[src/rtl/mem_port_arbiter_if.sv]
// Bundle of requester-side and memory-side signals around the memory port arbiter.
// The master modport is the arbiter's view; slave is the surrounding core/memory.
interface mem_port_arbiter_if;
   logic [1:0]  rq_valid;
   logic [63:0] rq_addr;
   logic [1:0]  rq_we;
   logic [63:0] rq_wdata;
   logic [1:0]  rq_ready;
   logic [1:0]  rsp_valid;
   logic [31:0] rsp_rdata;
   logic        rsp_err;
   logic        mem_valid;
   logic        mem_ready;
   logic [31:0] mem_addr;
   logic        mem_we;
   logic [31:0] mem_wdata;
   logic        mem_rsp_valid;
   logic [31:0] mem_rsp_rdata;
   logic        busy;

   modport master (
      input  rq_valid, rq_addr, rq_we, rq_wdata, mem_ready, mem_rsp_valid, mem_rsp_rdata,
      output rq_ready, rsp_valid, rsp_rdata, rsp_err, mem_valid, mem_addr, mem_we, mem_wdata, busy
   );

   modport slave (
      output rq_valid, rq_addr, rq_we, rq_wdata, mem_ready, mem_rsp_valid, mem_rsp_rdata,
      input  rq_ready, rsp_valid, rsp_rdata, rsp_err, mem_valid, mem_addr, mem_we, mem_wdata, busy
   );
endinterface

[src/rtl/mem_port_arbiter.sv]
// Two-requester round-robin arbiter for a single variable-latency memory port.
// One transaction in flight at a time; a response timeout converts a hung
// memory into an error response so the core never stalls forever.
module mem_port_arbiter #(
   parameter int unsigned TIMEOUT = 255
) (
   input  logic               clk,
   input  logic               reset,
   mem_port_arbiter_if.master bus
);

   typedef enum logic [1:0] {
      S_IDLE = 2'd0,
      S_CMD  = 2'd1,
      S_RSP  = 2'd2
   } state_t;

   // Counter value on which the timeout fires (only meaningful when TIMEOUT != 0)
   localparam int unsigned TO_LAST   = (TIMEOUT == 0) ? 0 : TIMEOUT - 1;
   localparam logic [15:0] TO_LAST16 = 16'(TO_LAST);

   state_t      r_state;
   state_t      w_next;
   logic        r_last_grant;
   logic        r_owner;
   logic [31:0] r_addr;
   logic        r_we;
   logic [31:0] r_wdata;
   logic [15:0] r_cnt;
   logic [1:0]  r_rsp_valid;
   logic [31:0] r_rsp_rdata;
   logic        r_rsp_err;

   logic [1:0]  w_grant;
   logic        w_grant_any;
   logic        w_accept;
   logic        w_timeout;
   logic        w_rsp_hit;
   logic        w_rsp_to;
   logic [1:0]  w_rq_ready;
   logic        w_mem_valid;
   logic        w_busy;

   // Round-robin pick: a lone requester wins, on a tie the one not served last wins
   always_comb begin
      w_grant = 2'b00;
      case (bus.rq_valid)
         2'b01:   w_grant = 2'b01;
         2'b10:   w_grant = 2'b10;
         2'b11:   w_grant = r_last_grant ? 2'b01 : 2'b10;
         default: w_grant = 2'b00;
      endcase
   end

   assign w_grant_any = (r_state == S_IDLE) && (w_grant != 2'b00);
   assign w_accept    = (r_state == S_CMD) && bus.mem_ready;
   assign w_timeout   = (TIMEOUT != 0) && (r_cnt == TO_LAST16);
   // A response arriving on the timeout cycle takes priority over the error
   assign w_rsp_hit   = (r_state == S_RSP) && bus.mem_rsp_valid;
   assign w_rsp_to    = (r_state == S_RSP) && !bus.mem_rsp_valid && w_timeout;

   // State register
   always_ff @(posedge clk or posedge reset) begin
      if (reset) r_state <= S_IDLE;
      else       r_state <= w_next;
   end

   // Next-state logic
   always_comb begin
      w_next = r_state;
      case (r_state)
         S_IDLE:  if (w_grant != 2'b00) w_next = S_CMD;
         S_CMD:   if (bus.mem_ready) w_next = S_RSP;
         S_RSP:   if (bus.mem_rsp_valid || w_timeout) w_next = S_IDLE;
         default: w_next = S_IDLE;
      endcase
   end

   // State-decoded outputs; rq_ready is held low while reset is asserted
   always_comb begin
      w_rq_ready  = 2'b00;
      w_mem_valid = 1'b0;
      w_busy      = 1'b1;
      case (r_state)
         S_IDLE: begin
            w_busy = 1'b0;
            if (!reset) w_rq_ready = w_grant;
         end
         S_CMD:   w_mem_valid = 1'b1;
         S_RSP:   w_mem_valid = 1'b0;
         default: w_busy = 1'b0;
      endcase
   end

   // Capture the winning request and remember who was served
   always_ff @(posedge clk or posedge reset) begin
      if (reset) begin
         r_last_grant <= 1'b1;
         r_owner      <= 1'b0;
         r_addr       <= '0;
         r_we         <= 1'b0;
         r_wdata      <= '0;
      end else if (w_grant_any) begin
         r_last_grant <= w_grant[1];
         r_owner      <= w_grant[1];
         r_addr       <= w_grant[1] ? bus.rq_addr[63:32]  : bus.rq_addr[31:0];
         r_we         <= w_grant[1] ? bus.rq_we[1]        : bus.rq_we[0];
         r_wdata      <= w_grant[1] ? bus.rq_wdata[63:32] : bus.rq_wdata[31:0];
      end
   end

   // Response wait counter: cleared on command accept, counts RSP cycles, saturates
   always_ff @(posedge clk or posedge reset) begin
      if (reset) begin
         r_cnt <= '0;
      end else if (w_accept) begin
         r_cnt <= '0;
      end else if ((r_state == S_RSP) && (r_cnt != 16'hFFFF)) begin
         r_cnt <= r_cnt + 16'd1;
      end
   end

   // Registered single-cycle response pulse to the transaction owner
   always_ff @(posedge clk or posedge reset) begin
      if (reset) begin
         r_rsp_valid <= 2'b00;
         r_rsp_rdata <= '0;
         r_rsp_err   <= 1'b0;
      end else begin
         r_rsp_valid <= 2'b00;
         r_rsp_rdata <= '0;
         r_rsp_err   <= 1'b0;
         if (w_rsp_hit) begin
            r_rsp_valid <= r_owner ? 2'b10 : 2'b01;
            r_rsp_rdata <= r_we ? 32'd0 : bus.mem_rsp_rdata;
         end else if (w_rsp_to) begin
            r_rsp_valid <= r_owner ? 2'b10 : 2'b01;
            r_rsp_err   <= 1'b1;
         end
      end
   end

   assign bus.rq_ready  = w_rq_ready;
   assign bus.rsp_valid = r_rsp_valid;
   assign bus.rsp_rdata = r_rsp_rdata;
   assign bus.rsp_err   = r_rsp_err;
   assign bus.mem_valid = w_mem_valid;
   assign bus.mem_addr  = r_addr;
   assign bus.mem_we    = r_we;
   assign bus.mem_wdata = r_wdata;
   assign bus.busy      = w_busy;

endmodule

[src/flat_wrapper.sv]
// flat-port wrapper written by rule: the top's interface ports become plain ports
module mem_port_arbiter_flat 
#(
   parameter int unsigned TIMEOUT = 255
)
  (clk, reset, bus_rq_valid, bus_rq_addr, bus_rq_we, bus_rq_wdata, bus_mem_ready, bus_mem_rsp_valid, bus_mem_rsp_rdata, bus_rq_ready, bus_rsp_valid, bus_rsp_rdata, bus_rsp_err, bus_mem_valid, bus_mem_addr, bus_mem_we, bus_mem_wdata, bus_busy);
  mem_port_arbiter_if bus_i ();
  input  logic clk;
  input  logic reset;
  input wire logic [$bits(bus_i.rq_valid)-1:0] bus_rq_valid;
  input wire logic [$bits(bus_i.rq_addr)-1:0] bus_rq_addr;
  input wire logic [$bits(bus_i.rq_we)-1:0] bus_rq_we;
  input wire logic [$bits(bus_i.rq_wdata)-1:0] bus_rq_wdata;
  input wire logic [$bits(bus_i.mem_ready)-1:0] bus_mem_ready;
  input wire logic [$bits(bus_i.mem_rsp_valid)-1:0] bus_mem_rsp_valid;
  input wire logic [$bits(bus_i.mem_rsp_rdata)-1:0] bus_mem_rsp_rdata;
  output wire logic [$bits(bus_i.rq_ready)-1:0] bus_rq_ready;
  output wire logic [$bits(bus_i.rsp_valid)-1:0] bus_rsp_valid;
  output wire logic [$bits(bus_i.rsp_rdata)-1:0] bus_rsp_rdata;
  output wire logic [$bits(bus_i.rsp_err)-1:0] bus_rsp_err;
  output wire logic [$bits(bus_i.mem_valid)-1:0] bus_mem_valid;
  output wire logic [$bits(bus_i.mem_addr)-1:0] bus_mem_addr;
  output wire logic [$bits(bus_i.mem_we)-1:0] bus_mem_we;
  output wire logic [$bits(bus_i.mem_wdata)-1:0] bus_mem_wdata;
  output wire logic [$bits(bus_i.busy)-1:0] bus_busy;
  assign bus_i.rq_valid = bus_rq_valid;
  assign bus_i.rq_addr = bus_rq_addr;
  assign bus_i.rq_we = bus_rq_we;
  assign bus_i.rq_wdata = bus_rq_wdata;
  assign bus_i.mem_ready = bus_mem_ready;
  assign bus_i.mem_rsp_valid = bus_mem_rsp_valid;
  assign bus_i.mem_rsp_rdata = bus_mem_rsp_rdata;
  assign bus_rq_ready = bus_i.rq_ready;
  assign bus_rsp_valid = bus_i.rsp_valid;
  assign bus_rsp_rdata = bus_i.rsp_rdata;
  assign bus_rsp_err = bus_i.rsp_err;
  assign bus_mem_valid = bus_i.mem_valid;
  assign bus_mem_addr = bus_i.mem_addr;
  assign bus_mem_we = bus_i.mem_we;
  assign bus_mem_wdata = bus_i.mem_wdata;
  assign bus_busy = bus_i.busy;
  mem_port_arbiter #(.TIMEOUT(TIMEOUT)) u_core (.clk(clk), .reset(reset), .bus(bus_i));
endmodule
[config.mk]
export PLATFORM = ihp-sg13g2
export DESIGN_NAME = mem_port_arbiter_flat
export DESIGN_NICKNAME = d
export VERILOG_FILES = /design/src/rtl/mem_port_arbiter_if.sv /design/src/rtl/mem_port_arbiter.sv /design/src/flat_wrapper.sv
export SDC_FILE = /design/constraint.sdc
export NUM_CORES = 1
export LEC_CHECK = 0
export ABC_AREA = 1
export BUFFER_PORTS_ARGS = -buffer_cell sg13g2_buf_2
export CAP_MARGIN = 20
export CORE_MARGIN = 22
export CORE_UTILIZATION = 43
export DETAILED_ROUTE_END_ITERATION = 10
export GPL_ROUTABILITY_DRIVEN = 0
export PLACE_DENSITY = 0.74
export SLEW_MARGIN = 25
export SYNTH_ARGS = -nofsm -noshare
export SYNTH_HDL_FRONTEND = slang
export SYNTH_SLANG_ARGS = --single-unit
[constraint.sdc]
create_clock -name clk -period 2.7 [get_ports clk]
set_input_delay 0.54 -clock clk [delete_from_list [all_inputs] [get_ports clk]]
set_output_delay 0.54 -clock clk [all_outputs]
set_load 0.005 [all_outputs]
[ihp-sg13g2_excerpts/config.mk]
# Some lines of ihp-sg13g2/config.mk
# A value set with ?= is a default, which the design's own settings replace.
export DONT_USE_CELLS += \
sg13g2_lgcp_1 \
sg13g2_sighold \
sg13g2_slgcp_1 \
sg13g2_dfrbp_2
export IO_PLACER_V ?= Metal2
export IO_PLACER_H ?= Metal3
export MIN_ROUTING_LAYER    ?= Metal2
export MAX_ROUTING_LAYER    ?= Metal5
[ihp-sg13g2_excerpts/tech.lef]
# Some lines of ihp-sg13g2/lef/sg13g2_tech.lef
LAYER Metal2
  TYPE ROUTING ;
  DIRECTION VERTICAL ;
  PITCH 0.48 ;
  WIDTH 0.20 ;
END Metal2
LAYER Metal3
  TYPE ROUTING ;
  DIRECTION HORIZONTAL ;
  PITCH 0.42 ;
  WIDTH 0.20 ;
END Metal3
LAYER Metal4
  TYPE ROUTING ;
  DIRECTION VERTICAL ;
  PITCH 0.48 ;
  WIDTH 0.20 ;
END Metal4
LAYER Metal5
  TYPE ROUTING ;
  DIRECTION HORIZONTAL ;
  PITCH 0.42 ;
  WIDTH 0.20 ;
END Metal5
# Some lines of ihp-sg13g2/lef/sg13g2_stdcell.lef
SITE CoreSite
  CLASS CORE ;
  SIZE 0.48 BY 3.78 ;
END CoreSite
[ihp-sg13g2_excerpts/setRC.tcl]
# Some lines of ihp-sg13g2/setRC.tcl
# kohm/um and pF/um, for estimates until the routed wires are extracted.
set_layer_rc -layer Metal2 -resistance 2.53519E-03 -capacitance 1.69121E-04
set_layer_rc -layer Metal3 -resistance 1.54329E-03 -capacitance 1.82832E-04
set_layer_rc -layer Metal4 -resistance 6.31424E-04 -capacitance 1.66454E-04
set_layer_rc -layer Metal5 -resistance 6.84051E-04 -capacitance 8.57431E-05
set_wire_rc -signal -resistance 2.07259E-03 -capacitance 1.73072E-04
set_wire_rc -clock -resistance 2.48603E-03 -capacitance 1.44812E-04
[ihp-sg13g2_excerpts/cells.lib]
/* Parts of the Liberty data used for synthesis and timing (excerpt, values as in the source).
   Cells: for some kinds of gate, the type with the most total area after synthesis of the first
   run. It also covers part of the worst setup path after synthesis of the first run. Some of that
   path's arcs have their delay table, with only the index points near the path's slews and loads.
   Other cells, attributes and tables are omitted. */
/* ihp-sg13g2/lib/sg13g2_stdcell_typ_1p20V_25C.lib */
library (sg13g2_stdcell_typ_1p20V_25C) {
  delay_model : table_lookup;
  capacitive_load_unit (1,pf);
  leakage_power_unit : "1pW";
  time_unit : "1ns";
  voltage_unit : "1V";
  input_threshold_pct_fall : 50;
  input_threshold_pct_rise : 50;
  nom_temperature : 25;
  nom_voltage : 1.2;
  output_threshold_pct_fall : 50;
  output_threshold_pct_rise : 50;
  slew_lower_threshold_pct_fall : 20;
  slew_lower_threshold_pct_rise : 20;
  slew_upper_threshold_pct_fall : 80;
  slew_upper_threshold_pct_rise : 80;
  operating_conditions (sg13g2_stdcell_typ_1p20V_25C) {
    process : 1;
    temperature : 25;
    voltage : 1.2;
  }
  lu_table_template (TIMING_DELAY_7x7ds1) {
    variable_1 : input_net_transition;
    variable_2 : total_output_net_capacitance;
  }
  cell (sg13g2_a22oi_1) {
    area : 10.8486;
    cell_leakage_power : 138.865;
    pin (Y) {
      direction : "output";
      function : "!((A1*A2)+(B1*B2))";
      max_capacitance : 0.3;
    }
    pin (A1) {
      direction : "input";
      capacitance : 0.00310361;
    }
    pin (A2) {
      direction : "input";
      capacitance : 0.00309569;
    }
    pin (B1) {
      direction : "input";
      capacitance : 0.00303787;
    }
    pin (B2) {
      direction : "input";
      capacitance : 0.00301539;
    }
  }
  cell (sg13g2_buf_1) {
    area : 7.2576;
    pin (X) {
      direction : "output";
      function : "A";
      max_capacitance : 0.3;
      timing () {
        related_pin : "A";
        timing_sense : positive_unate;
        timing_type : combinational;
        cell_rise (TIMING_DELAY_7x7ds1) {
          index_1 ("0.0186, 0.0966, 0.174, 0.3294");
          index_2 ("0.0234, 0.039, 0.0648");
          values ( \
            "0.115315, 0.158891, 0.230819", \
            "0.149228, 0.192875, 0.26469", \
            "0.170779, 0.214343, 0.286279", \
            "0.202704, 0.246186, 0.317797" \
          );
        }
        cell_fall (TIMING_DELAY_7x7ds1) {
          index_1 ("0.0186, 0.0966");
          index_2 ("0.001, 0.0234, 0.039");
          values ( \
            "0.0526983, 0.107891, 0.142774", \
            "0.0854813, 0.142136, 0.177085" \
          );
        }
      }
    }
    pin (A) {
      direction : "input";
      capacitance : 0.00226339;
    }
  }
  cell (sg13g2_dfrbpq_1) {
    area : 48.9888;
    cell_leakage_power : 510.516;
    pin (Q) {
      direction : "output";
      function : "IQ";
      max_capacitance : 0.3;
    }
    pin (CLK) {
      direction : "input";
      capacitance : 0.00276968;
    }
    pin (D) {
      direction : "input";
      capacitance : 0.00141962;
    }
    pin (RESET_B) {
      direction : "input";
      capacitance : 0.00508666;
    }
    ff (IQ,IQN) {
      clear : "RESET_B'";
      clocked_on : "CLK";
      next_state : "D";
    }
  }
  cell (sg13g2_inv_1) {
    area : 5.4432;
    pin (Y) {
      direction : "output";
      function : "!(A)";
      max_capacitance : 0.3;
      timing () {
        related_pin : "A";
        timing_sense : negative_unate;
        timing_type : combinational;
        cell_fall (TIMING_DELAY_7x7ds1) {
          index_1 ("0.0966, 0.174");
          index_2 ("0.001, 0.0234");
          values ( \
            "0.0396842, 0.11785", \
            "0.0504068, 0.151895" \
          );
        }
      }
    }
    pin (A) {
      direction : "input";
      capacitance : 0.00286745;
    }
  }
  cell (sg13g2_nand2_1) {
    area : 7.2576;
    cell_leakage_power : 81.2456;
    pin (Y) {
      direction : "output";
      function : "!(A*B)";
      max_capacitance : 0.3;
    }
    pin (A) {
      direction : "input";
      capacitance : 0.00288593;
    }
    pin (B) {
      direction : "input";
      capacitance : 0.00297812;
    }
  }
  cell (sg13g2_nor2_1) {
    area : 7.2576;
    pin (Y) {
      direction : "output";
      function : "!(A+B)";
      max_capacitance : 0.3;
      timing () {
        related_pin : "A";
        timing_sense : negative_unate;
        timing_type : combinational;
        cell_rise (TIMING_DELAY_7x7ds1) {
          index_1 ("0.0186, 0.0966, 0.174");
          index_2 ("0.001, 0.0234");
          values ( \
            "0.0419479, 0.172917", \
            "0.0656106, 0.20404", \
            "0.078468, 0.231196" \
          );
        }
      }
      timing () {
        related_pin : "B";
        timing_sense : negative_unate;
        timing_type : combinational;
        cell_rise (TIMING_DELAY_7x7ds1) {
          index_1 ("0.0186, 0.0966");
          index_2 ("0.001, 0.0234");
          values ( \
            "0.0354437, 0.167884", \
            "0.0583183, 0.203188" \
          );
        }
      }
    }
    pin (A) {
      direction : "input";
      capacitance : 0.00304068;
    }
    pin (B) {
      direction : "input";
      capacitance : 0.00291906;
    }
  }
  cell (sg13g2_o21ai_1) {
    area : 9.072;
    pin (Y) {
      direction : "output";
      function : "!((A1+A2)*B1)";
      max_capacitance : 0.3;
      timing () {
        related_pin : "A1";
        timing_sense : negative_unate;
        timing_type : combinational;
        cell_fall (TIMING_DELAY_7x7ds1) {
          index_1 ("0.0186, 0.0966");
          index_2 ("0.001, 0.0234, 0.039");
          values ( \
            "0.0463427, 0.141384, 0.206096", \
            "0.0732122, 0.176555, 0.241735" \
          );
        }
      }
    }
    pin (A1) {
      direction : "input";
      capacitance : 0.00337155;
    }
    pin (A2) {
      direction : "input";
      capacitance : 0.0033406;
    }
    pin (B1) {
      direction : "input";
      capacitance : 0.00320963;
    }
  }
}
# Yosys cells after proc, flatten, opt, wreduce, memory -nomap -nowiden
# Cells that the tools add are included.
[totals]
ff_bits = 120
input_bits = 168
elab_cells = 56
output_inout_bits = 104
[op_classes]
muxes = 22
addsub = 1
n_reduce_logical = 13
eq_ne = 10
[ops]
columns = ["operator", "count"]
rows = [
  ["32-bit 2-to-1 mux", 4],
  ["16-bit 2-to-1 mux", 2],
  ["2-bit 2-to-1 mux", 9],
  ["16-bit by 1-bit adder with 16-bit output, second input constant", 1],
  ["16-bit by 8-bit == test with 1-bit output, second input constant", 1],
  ["16-bit inequality test, second input constant", 1],
  ["2-bit one-hot mux with 3 select lines", 2],
  ["2-bit == test, second input constant", 3],
  ["1-bit logical AND", 6],
  ["2-bit inequality test, second input constant", 3],
  ["1-bit 2-to-1 mux", 5],
  ["2-bit by 1-bit == test with 1-bit output, second input constant", 2],
  ["2-bit nonzero test", 2],
  ["3-bit AND reduction", 1],
  ["2-bit zero test", 1],
  ["2-bit OR reduction", 1],
  ["1-bit zero test", 1],
  ["1-bit logical OR", 1],
]

# Logic depth before layout (Yosys ltp)
# Gate-level depths: netlist of the first run.
[logic_depth]
ltp_word = 5
ltp_mapped = 11
depth_no_buf = 11

# Worst setup path after synthesis of the first run
# No wires, ideal clock.
[synth_timing]
kind = "in2out"
from = "input bus_rq_valid[0]"
to = "output bus_rq_ready[1]"
arrival_ns = 1.224
required_ns = 2.160
path_buffers = 3
path_slack_ns = 0.936
stages = 7
path_cell_list = "o21ai_1 buf_1 nor2_1 buf_1 buf_1 inv_1 nor2_1"
[synth_via]
elab_chain_cells = 4
word_cells_on_any_way = 6
cone_classes = "eq/ne: 3; mux: 3"
[synth_lines]
columns = ["item", "line", "source"]
rows = [
  ["from (decl)", "flat_wrapper.sv:10", "input wire logic [$bits(bus_i.rq_valid)-1:0] bus_rq_valid;"],
  ["2-bit == test or 2-bit by 1-bit == test with 1-bit output (tied branches)", "mem_port_arbiter.sv:47", "case (bus.rq_valid)"],
  ["2-bit one-hot mux with 3 select lines (*)", "mem_port_arbiter.sv:47", ""],
  ["2-bit 2-to-1 mux (*)", "mem_port_arbiter.sv:87", "if (!reset) w_rq_ready = w_grant;"],
  ["2-bit 2-to-1 mux (*)", "mem_port_arbiter.sv:84", "case (r_state)"],
  ["to (decl)", "flat_wrapper.sv:17", "output wire logic [$bits(bus_i.rq_ready)-1:0] bus_rq_ready;"],
]
# Every way passes the cells marked *; elsewhere a longest branch is shown, timed or not.

# Worst setup path in the final report of the first run
[layout_timing]
from = "register u_core.r_state[0]"
to = "output bus_rq_ready[1]"
[layout_via]
elab_chain_cells = 2
[layout_lines]
columns = ["item", "line", "source"]
rows = [
  ["from (decl)", "mem_port_arbiter.sv:22", "state_t r_state;"],
  ["from (signal assigned)", "mem_port_arbiter.sv:65", "else r_state <= w_next;"],
  ["2-bit zero test", "mem_port_arbiter.sv:84", ""],
  ["2-bit 2-to-1 mux", "mem_port_arbiter.sv:84", ""],
]
# Every way passes these cells.

# The excerpt's cells in the synthesized netlist of the first run
[synth_cells_by_type]
columns = ["cell_type", "count", "total_area_um2"]
rows = [
  ["dfrbpq_1", 120, 5878.7],
  ["nand2_1", 141, 1023.3],
  ["a22oi_1", 31, 336.3],
  ["o21ai_1", 34, 308.4],
  ["inv_1", 55, 299.4],
  ["buf_1", 28, 203.2],
  ["nor2_1", 15, 108.9],
  ["types not in the excerpt (15)", 125, 1201.1],
  ["all cells", 549, 9359.3],
]

# Worst setup path after synthesis of the first run, arc by arc
# No wires, ideal clock.
[synth_launch]
kind = "in2out"
port_arrival_ns = 0.5400
[synth_path_arcs]
columns = ["cell_type", "arc", "edge_in_out", "input_slew_ns", "fanout", "load_cap_pF", "arc_delay_ns", "out_arrival_ns"]
rows = [
  ["o21ai_1", "A1->Y", "rise->fall", 0.0000, 1, 0.0022, 0.0451, 0.5851],
  ["buf_1", "A->X", "fall->fall", 0.0319, 6, 0.0148, 0.0926, 0.6776],
  ["nor2_1", "A->Y", "fall->rise", 0.0550, 3, 0.0069, 0.0883, 0.7659],
  ["buf_1", "A->X", "rise->rise", 0.0777, 10, 0.0276, 0.1529, 0.9188],
  ["buf_1", "A->X", "rise->rise", 0.1210, 10, 0.0297, 0.1737, 1.0925],
  ["inv_1", "A->Y", "rise->fall", 0.1296, 2, 0.0060, 0.0638, 1.1563],
  ["nor2_1", "B->Y", "fall->rise", 0.0447, 1, 0.0050, 0.0675, 1.2238],
]
[synth_capture]
arrival_ns = 1.2238
required_ns = 2.1600
path_slack_ns = 0.9362

==> results of run 1 <==
## flip-flops by register name, indices dropped and copies added (netlist names)
name / cells
u_core.bus.mem_addr: 32
u_core.bus.mem_wdata: 32
u_core.bus.mem_we: 1
u_core.bus.rsp_err: 1
u_core.bus.rsp_rdata: 32
u_core.bus.rsp_valid: 2
u_core.r_cnt: 16
u_core.r_last_grant: 1
u_core.r_owner: 1
u_core.r_state: 2
## synthesized netlist by cell type, drive strengths merged
library cell / number
inv: 56
buf: 30
nand2: 145
nor4: 2
nor3: 3
o21ai: 34
nor2b: 34
a21oi: 2
a21o: 1
nand2b: 7
nand3b: 1
dfrbpq: 120
a22oi: 31
nor2: 16
nand3: 56
nand4: 11
## stage by stage
| step | instance area, µm² | setup slack (ns) | hold slack (ns) | std cells | power [mW] |
|---|---|---|---|---|---|
| floorplan | 9360 | 0.900 | 0.231 | 549 | 4.13 |
| global placement | 12000 | 0.761 | 0.247 | 850 | 4.88 |
| detailed placement | 12000 | 0.662 | 0.251 | 850 | 4.94 |
| CTS | 13600 | 0.721 | 0.254 | 907 | 7.40 |
| global route | 13600 | 0.502 | 0.257 | 907 | 7.69 |
| finish | 13600 | 0.706 | 0.260 | 907 | 7.37 |
## where the power goes
part / internal [mW] / switching [mW] / total (mW)
sequential: 3.25 / 0.228 / 3.47
clock: 1.76 / 0.687 / 2.45
combinational: 0.652 / 0.799 / 1.45
## worst paths after layout
check	cells after the start	start	end	slack, ns
setup reg to reg	12	u_core.r_cnt[2]	u_core.r_cnt[8]	0.77
hold / removal	1	u_core.r_owner	u_core.bus.rsp_valid[0]	0.26
hold reg to reg	1	u_core.r_owner	u_core.bus.rsp_valid[0]	0.26
min in group asynchronous	2	reset	u_core.r_state[0]	0.46
max in group asynchronous	5	reset	u_core.bus.mem_wdata[4]	1.53
setup / recovery	7	u_core.r_state[0]	bus_rq_ready[1]	0.71
## kinds of logic after synthesis
group / count (synthesis)
AO/OA/AOI/OAI: 68
buffers and inverters: 86
flip-flops: 120
AND/OR/NAND/NOR: 275
## critical path, delay by kind of cell, from the launching register on
family,cells,cell delay [ns]
AND/OR/NAND/NOR,3,0.43
buffers and inverters,3,0.36
flip-flops,1,0.18
AO/OA/AOI/OAI,1,0.11
## area by class of cell
| class | count | area, µm² | area share [%] |
|---|---|---|---|
| Multi-Input combinational cell | 343 | 2940 | 21.7 |
| Inverter | 56 | 308 | 2.27 |
| Clock buffer | 49 | 1500 | 11.1 |
| Timing Repair Buffer | 331 | 2890 | 21.3 |
| Sequential cell | 120 | 5880 | 43.3 |
| Clock inverter | 8 | 43.5 | 0.321 |
## layer usage
metal / global-route usage, % / vias up / routed length [µm]
Metal1: - / 2593 / -
Metal2: 21.9 / 2274 / 12700
Metal3: 16.9 / 103 / 13300
Metal4: 0.0860 / 0 / 554
Metal5: 0 / - / 0
==> run metrics, run 1 <==
DRC viols 0; worst hold path class register to register; post-cts sizing count 0; Final period util 73.9%; Hold Vio Cnt, Final 0; tap cells 0; Slew Limit Fails 0; Post-Syn Area 9360 µm²; initial core utilization 44.2%; initial antenna violation count 0; RSZ-0062 raised after global routing no; Final min period between 1.5 and 2 ns; # diodes 0; share of cells above drive strength 1 36.3%; Core ar. around 21000 µm²; root buf cell buf_8; mux contribution to synthesized area 0%; final wirelength 26600 µm; hold_buf cts 0; worst-skew pair later-pin latency 0.36 ns; # fillers 1052; P_leak just under 600 nW; Cells after Synth roughly 550; failing checks fanout limit; Max VDD drop 0.00911 V; Worst Setup Path Type register to primary output; Layout Utilization 64.1%; CP max stage cell nor2_1; Synth top area share 62.8%; Fmax 501 MHz; wire length per cell 29.3 µm; worst-margin pin slew 0.271 ns; global-route wire length before repair between 30000 and 40000 µm; DR pass1 iterations 4; setup_tns 0 ns; DRT iter0 DRCs ~230; Syn Area/Cell 17.1 µm²; Worst-path clk slew 0.02 ns; Slew HR around 89%; final setup vio count 0; Seq/Total Area, Yosys a little over three fifths; Worst setup SP type register; Pwr Density approximately 540 nW/µm²; Total GRT Usage 9.60%; CP peak stage delay 0.20 ns; Critical Path AT roughly 1.5 ns; largest net degree at the start of global routing 17; CTS sink cnt 120; skew final 0.00842 ns; compound-gate portion of the synthesized area 7.22%; worst-path cell chain nor2_1, o21ai_1, buf_1, nor2_1, inv_1, nor2_1, buf_2; most numerous cell on the critical path nor2_1; H-tree depth 5; largest family of logic cells by synthesized area simple AND/OR/NAND/NOR gates; Row Count 38; #FFs+latches synth 120; HPWL Detailed 21900 µm; number of clock buffers inserted by TritonCTS 49; post-synth cell types 22; die extent in y approximately 190 µm; Routed Antenna Nets 0; max-fanout violation count 1; Congestion Overflow GR 0; Synth area leaders dfrbpq_1 63%, nand2_1 11%, nand3_1 5.4%; critical path peak fanout 8; Ports ~270; commonest non-fill, non-tap cell in the layout buf_2; Die X 192 µm; status finished, violations left; vias per cell 5.48; Die Area 36700 µm²; Area Growth Syn to Fin 45.0%; CP required 2.16 ns; simple-gate area share of the yosys netlist 24.2%; warnings from Yosys 1; Max Buffers Root-to-Sink 3; post-CTS setup repair buffer count 0; Via Count 4970; Buffers on Ports about 270; commonest non-fill, non-tap cells in the layout 271 x buf_2, 141 x nand2_1, 120 x dfrbpq_1, 62 x inv_1, 60 x buf_1; Synth area leader dfrbpq_1; post-synthesis xor/xnor area fraction 0%; nets approximately 1.1k; CTS tree built; vias in the first global route 5360; MaxCap Viol Count 0; Setup crit end kind primary output; Mapped Nets 717
Note: power is estimated with default switching activity, not from simulation.
==> run 2, diff against run 1 <==
--- a/config.mk
+++ b/config.mk
@@ -9,10 +9,10 @@
 export BUFFER_PORTS_ARGS = -buffer_cell sg13g2_buf_2
 export CAP_MARGIN = 20
 export CORE_MARGIN = 22
-export CORE_UTILIZATION = 43
+export CORE_UTILIZATION = 48
 export DETAILED_ROUTE_END_ITERATION = 10
 export GPL_ROUTABILITY_DRIVEN = 0
-export PLACE_DENSITY = 0.74
+export PLACE_DENSITY = 0.79
 export SLEW_MARGIN = 25
 export SYNTH_ARGS = -nofsm -noshare
 export SYNTH_HDL_FRONTEND = slang
==> constraint.sdc (replaced) <==
create_clock -name clk -period 1.9 [get_ports clk]
set_input_delay 0.38 -clock clk [delete_from_list [all_inputs] [get_ports clk]]
set_output_delay 0.38 -clock clk [all_outputs]
set_load 0.005 [all_outputs]
==> run metrics, run 2 (synthesis results as in run 1) <==
status finished, violations left; failing checks fanout limit; Worst setup SP type register; root buf cell buf_8; CP required approximately 2.1 ns; worst hold path class primary input to register; Setup crit end kind register; number of clock buffers inserted by TritonCTS 49; max-fanout violation count 1; nets 1077; Pwr Density 769 nW/µm²; worst-margin pin slew 0.341 ns; most numerous cell on the critical path nand3_1; Hold Vio Cnt, Final 0; final std cells w/o fill 915; global-route wire length before repair 39100 µm; Worst-path clk slew 0.02 ns; setup_tns 0 ns; Congestion Overflow GR 0; final wirelength 26300 µm; Area Growth Syn to Fin 45.6%; Fmax 601 MHz; R2R Path Start u_core.r_cnt[2]; # fillers ~850; DRC viols 0; die extent in y roughly 180 µm; Placed Instances approximately 860; Layout Utilization 72.0%; final setup vio count 0; Max Buffers Root-to-Sink 3; MaxCap Viol Count 0; commonest non-fill, non-tap cell in the layout buf_2; Total GRT Usage around a tenth; initial core utilization 49.4%; CTS tree built; DR pass1 iterations 4; Via Count 5011; Die X 184 µm; HPWL Detailed 21300 µm; Buffers on Ports 271; Worst Setup Path Type register to register; Final period util 87.6%; # diodes 0; CP max stage cell dfrbpq_1; Row Count 36; HP Start bus_mem_rsp_valid; hold_buf cts 0; Die Area 33700 µm²; commonest non-fill, non-tap cells in the layout 273 x buf_2, 141 x nand2_1, 120 x dfrbpq_1, 66 x buf_1, 62 x inv_1; Core ar. 18900 µm²; hold depth 2; skew final roughly 0.0059 ns; H-tree depth 5; worst-skew pair later-pin latency 0.36 ns; wire length per cell 28.7 µm; CTS sink cnt 120; Final min period 1.67 ns; CP startpoint u_core.r_cnt[2]; Routed Antenna Nets 0; CP peak stage delay 0.22 ns; P_leak 446 nW; Tot Pwr 10.5 mW; critical path peak fanout 6; initial antenna violation count 0; Ports 272; largest net degree at the start of global routing 17; DRT iter0 DRCs approximately 270; vias per cell 5.48; Max VDD drop 0.0134 V; RSZ-0062 raised after global routing no; Slew Limit Fails 0; tap cells 0; Slew HR 86.4%; vias in the first global route 5384; share of cells above drive strength 1 36.3%; worst-path cell chain nand2_2, nor2_2, nand3_1, nor3_2, nand3_1, nor3_2, nand3_1, buf_1, buf_1, nand4_1, nand2_1; Critical Path AT between 1.5 and 2 ns; Worst Reg-to-Reg Cells 11
-- run 2: timing repair --
action | in CTS | in global routing
setup endpoints to repair | 0 | 6
resized for setup | 0 | 1
setup buffers | 0 | 1
-- run 2: critical path, delay by kind of cell, from the launching register on --
kind | cells | cell delay, ns
flip-flops | 1 | 0.22
buffers and inverters | 2 | 0.30
AND/OR/NAND/NOR | 9 | 1.03
-- run 2: routing by layer --
metal / vias up / routed length (µm) / track usage [%]
Metal1: 2614 / - / -
Metal2: 2287 / 13300 / 25.1
Metal3: 110 / 12300 / 17.5
Metal4: 0 / 641 / 0
Metal5: - / 0 / 0
-- run 2: power breakdown --
part	switching (mW)	total (mW)	internal, mW
clock	0.978	3.48	2.50
combinational	1.14	2.07	0.936
sequential	0.314	4.93	4.61
-- run 2: path summary, 6_finish.rpt --
kind	slack, ns	end
setup reg to reg	0.23	u_core.r_cnt[0]
min in group asynchronous	0.45	u_core.bus.mem_addr[21]
max in group asynchronous	1.03	u_core.bus.mem_addr[4]
setup / recovery	0.23	u_core.r_cnt[0]
hold reg to reg	0.24	u_core.bus.rsp_valid[0]
hold / removal	0.16	u_core.bus.rsp_err
-- run 2: area by class of cell --
cell class	instances	area (µm²)	area share, %
clock inverters	8	43.5	0.319
multi-input cells	343	2940	21.6
flip-flops and latches	120	5880	43.1
clock buffers	49	1500	11.0
repair buffers	339	2960	21.7
inverters	56	308	2.26
-- run 2: through the flow --
step / setup slack, ns / hold slack [ns] / instance area (µm²)
2_1_floorplan: 0.260 / 0.231 / 9360
3_3_place_gp: 0.385 / 0.237 / 12100
3_5_place_dp: 0.265 / 0.235 / 12100
4_1_cts: 0.0971 / 0.143 / 13600
5_1_grt: 0.0191 / 0.146 / 13600
6_report: 0.235 / 0.161 / 13600
==> run 3, diff against run 2 <==
--- a/config.mk
+++ b/config.mk
@@ -5,7 +5,6 @@
 export SDC_FILE = /design/constraint.sdc
 export NUM_CORES = 1
 export LEC_CHECK = 0
-export ABC_AREA = 1
 export BUFFER_PORTS_ARGS = -buffer_cell sg13g2_buf_2
 export CAP_MARGIN = 20
 export CORE_MARGIN = 22
==> run metrics, run 3 <==
Worst Reg-to-Reg Cells 5; HPWL Detailed 21800 µm; Synth top area share 63.1%; RSZ-0062 raised after global routing no; Routed Antenna Nets 0; Total GRT Usage 10.7%; failing checks fanout limit; initial antenna violation count 0; worst r2r dst u_core.bus.rsp_rdata[1]; Area Growth Syn to Fin 45.2%; Worst Setup Path Type register to primary output; Row Count 36; MaxCap Viol Count 0; initial core utilization between 40% and 50%; Cells after Synth ~500; worst-skew pair later-pin latency 0.36 ns; Synth area leaders dfrbpq_1 63%, nand2_1 11%, a22oi_1 8.3%; Critical Path AT 1.19 ns; H-tree depth 5; leading cell types by count after synthesis 142 x nand2_1, 120 x dfrbpq_1, 71 x a22oi_1, 38 x and2_1, 22 x buf_1; HP Start bus_mem_rsp_rdata[28]; DRT iter0 DRCs 385; R2R Setup Slk 0.55 ns; global-route wire length before repair 39800 µm; nets 1024; Via Count between 5k and 6k; vias in the first global route between 5k and 6k; area of the multi-input gates just over 3000 µm²; Core ar. 18900 µm²; wire length per cell 31.4 µm; commonest non-fill, non-tap cells in the layout 274 x buf_2, 142 x nand2_1, 120 x dfrbpq_1, 71 x a22oi_1, 55 x buf_1; worst-margin pin slew roughly 0.36 ns; post-route setup slack 0.329 ns; Most used DFF post-synth dfrbpq_1; status finished, violations left; # diodes 0; Fmax 636 MHz; post-CTS setup repair buffer count 0; warnings from Yosys 1; number of clock buffers inserted by TritonCTS 49; DRC viols 0; root buf cell buf_8; Worst-path clk slew 0.02 ns; Hold Vio Cnt, Final 0; #FFs+latches synth 120; P_leak approximately 460 nW; DR pass1 iterations 4; Slew Limit Fails 0; Syn Area/Cell between 15 and 20 µm²; Setup crit end kind primary output; Die Area approximately 34000 µm²; setup_tns 0 ns; post-cts sizing count 0; Congestion Overflow GR 0; count leader, synth nand2_1; CP required 1.52 ns; R2R Path Start u_core.r_state[1]; Die X 183 µm; largest net degree at the start of global routing 17; Max Buffers Root-to-Sink 3; share of cells above drive strength 1 38.4%; Ports between 200 and 300; Synth area leader dfrbpq_1; Final period util 82.7%; CTS tree built; Buffers on Ports 271; Setup WS pre-CTS about 0.47 ns; Mapped Nets approximately 670; tap cells 0; Max VDD drop roughly 0.011 V; Worst setup SP type register; critical path peak fanout 7; vias per cell approximately 5.9; # fillers 818; CTS sink cnt 120; final wirelength 27100 µm; Pwr Density 765 nW/µm²; WHS Endpoint u_core.bus.rsp_rdata[28]; register area 5880 µm²; final setup vio count 0; skew final 0.00654 ns; Slew HR 85.7%; worst hold path class primary input to register; die extent in y between 150 and 200 µm; post-synth cell types 31; commonest non-fill, non-tap cell in the layout buf_2; Seq/Total Area, Yosys 63.1%; Final min period 1.57 ns; hold_buf cts 0; max-fanout violation count 1; hold depth 2; Post-Syn Area 9320 µm²
==> run 3: critical path: stages, from the launching register on <==
cell      delay (ns)
dfrbpq_1        0.23
nor2_1          0.13
and3_1          0.26
and2_1          0.13
buf_2           0.08
==> run 3: worst max-delay path by stage <==
stage	from	to	slack (ns)	cells past startpoint
after CTS	u_core.r_state[1]	bus_rq_ready[1]	0.32	4
after floorplan	reset	bus_rq_ready[0]	0.02	2
after detailed placement	bus_rq_valid[0]	u_core.bus.mem_addr[19]	0.47	6
after global routing	u_core.r_state[1]	bus_rq_ready[1]	0.26	4
final	u_core.r_state[1]	bus_rq_ready[1]	0.33	4
after global placement	bus_rq_valid[0]	u_core.bus.mem_addr[10]	0.51	6
==> run 3: cells by family (layout without fill, tap and decap cells) <==
family                    after synthesis  in the layout  share of synthesized area (%)
AOI/OAI and AO/OA                      92             92                           10.7
xor gates and xnor gates                1              1                          0.156
buffers and inverters                  47            404                           3.68
DFF                                   120            120                           63.1
muxes                                   7              7                           1.38
and+or+nand+nor                       238            238                           21.0
==> run 3: stage by stage <==
stage,area (µm²),hold slack [ns],std cells,power (mW),util [%]
CTS,13500,0.146,862,10.4,71.5
floorplan,9320,0.248,505,5.75,-
finish,13500,0.166,862,10.3,71.5
global route,13500,0.133,862,10.8,71.5
detailed placement,12000,0.272,805,6.88,63.3
global placement,12000,0.270,805,6.79,63.3
==> run 3: power breakdown <==
group          internal [mW]  total (mW)  switching, mW
Sequential              4.54        4.83          0.291
Clock                   2.50        3.47          0.967
Combinational          0.928        2.05           1.12
Total                   7.97        10.3           2.38
==> run 3: routing by layer <==
metal | global-route usage, % | wire [µm] | part of all wire, % | up-vias
Metal5 | 0 | 0 | 0 | -
Metal4 | 0 | 858 | 3.2 | 0
Metal3 | 15.7 | 11300 | 42 | 132
Metal2 | 28.6 | 14900 | 55 | 2390
Metal1 | - | - | - | 2543
==> run 3: area by class of cell <==
| cell class | count | share of cell area [%] |
|---|---|---|
| repair buffers | 331 | 21.6 |
| inverters | 16 | 0.657 |
| multi-input cells | 338 | 22.9 |
| clock inverters | 8 | 0.322 |
| clock buffers | 49 | 11.1 |
| flip-flops and latches | 120 | 43.4 |
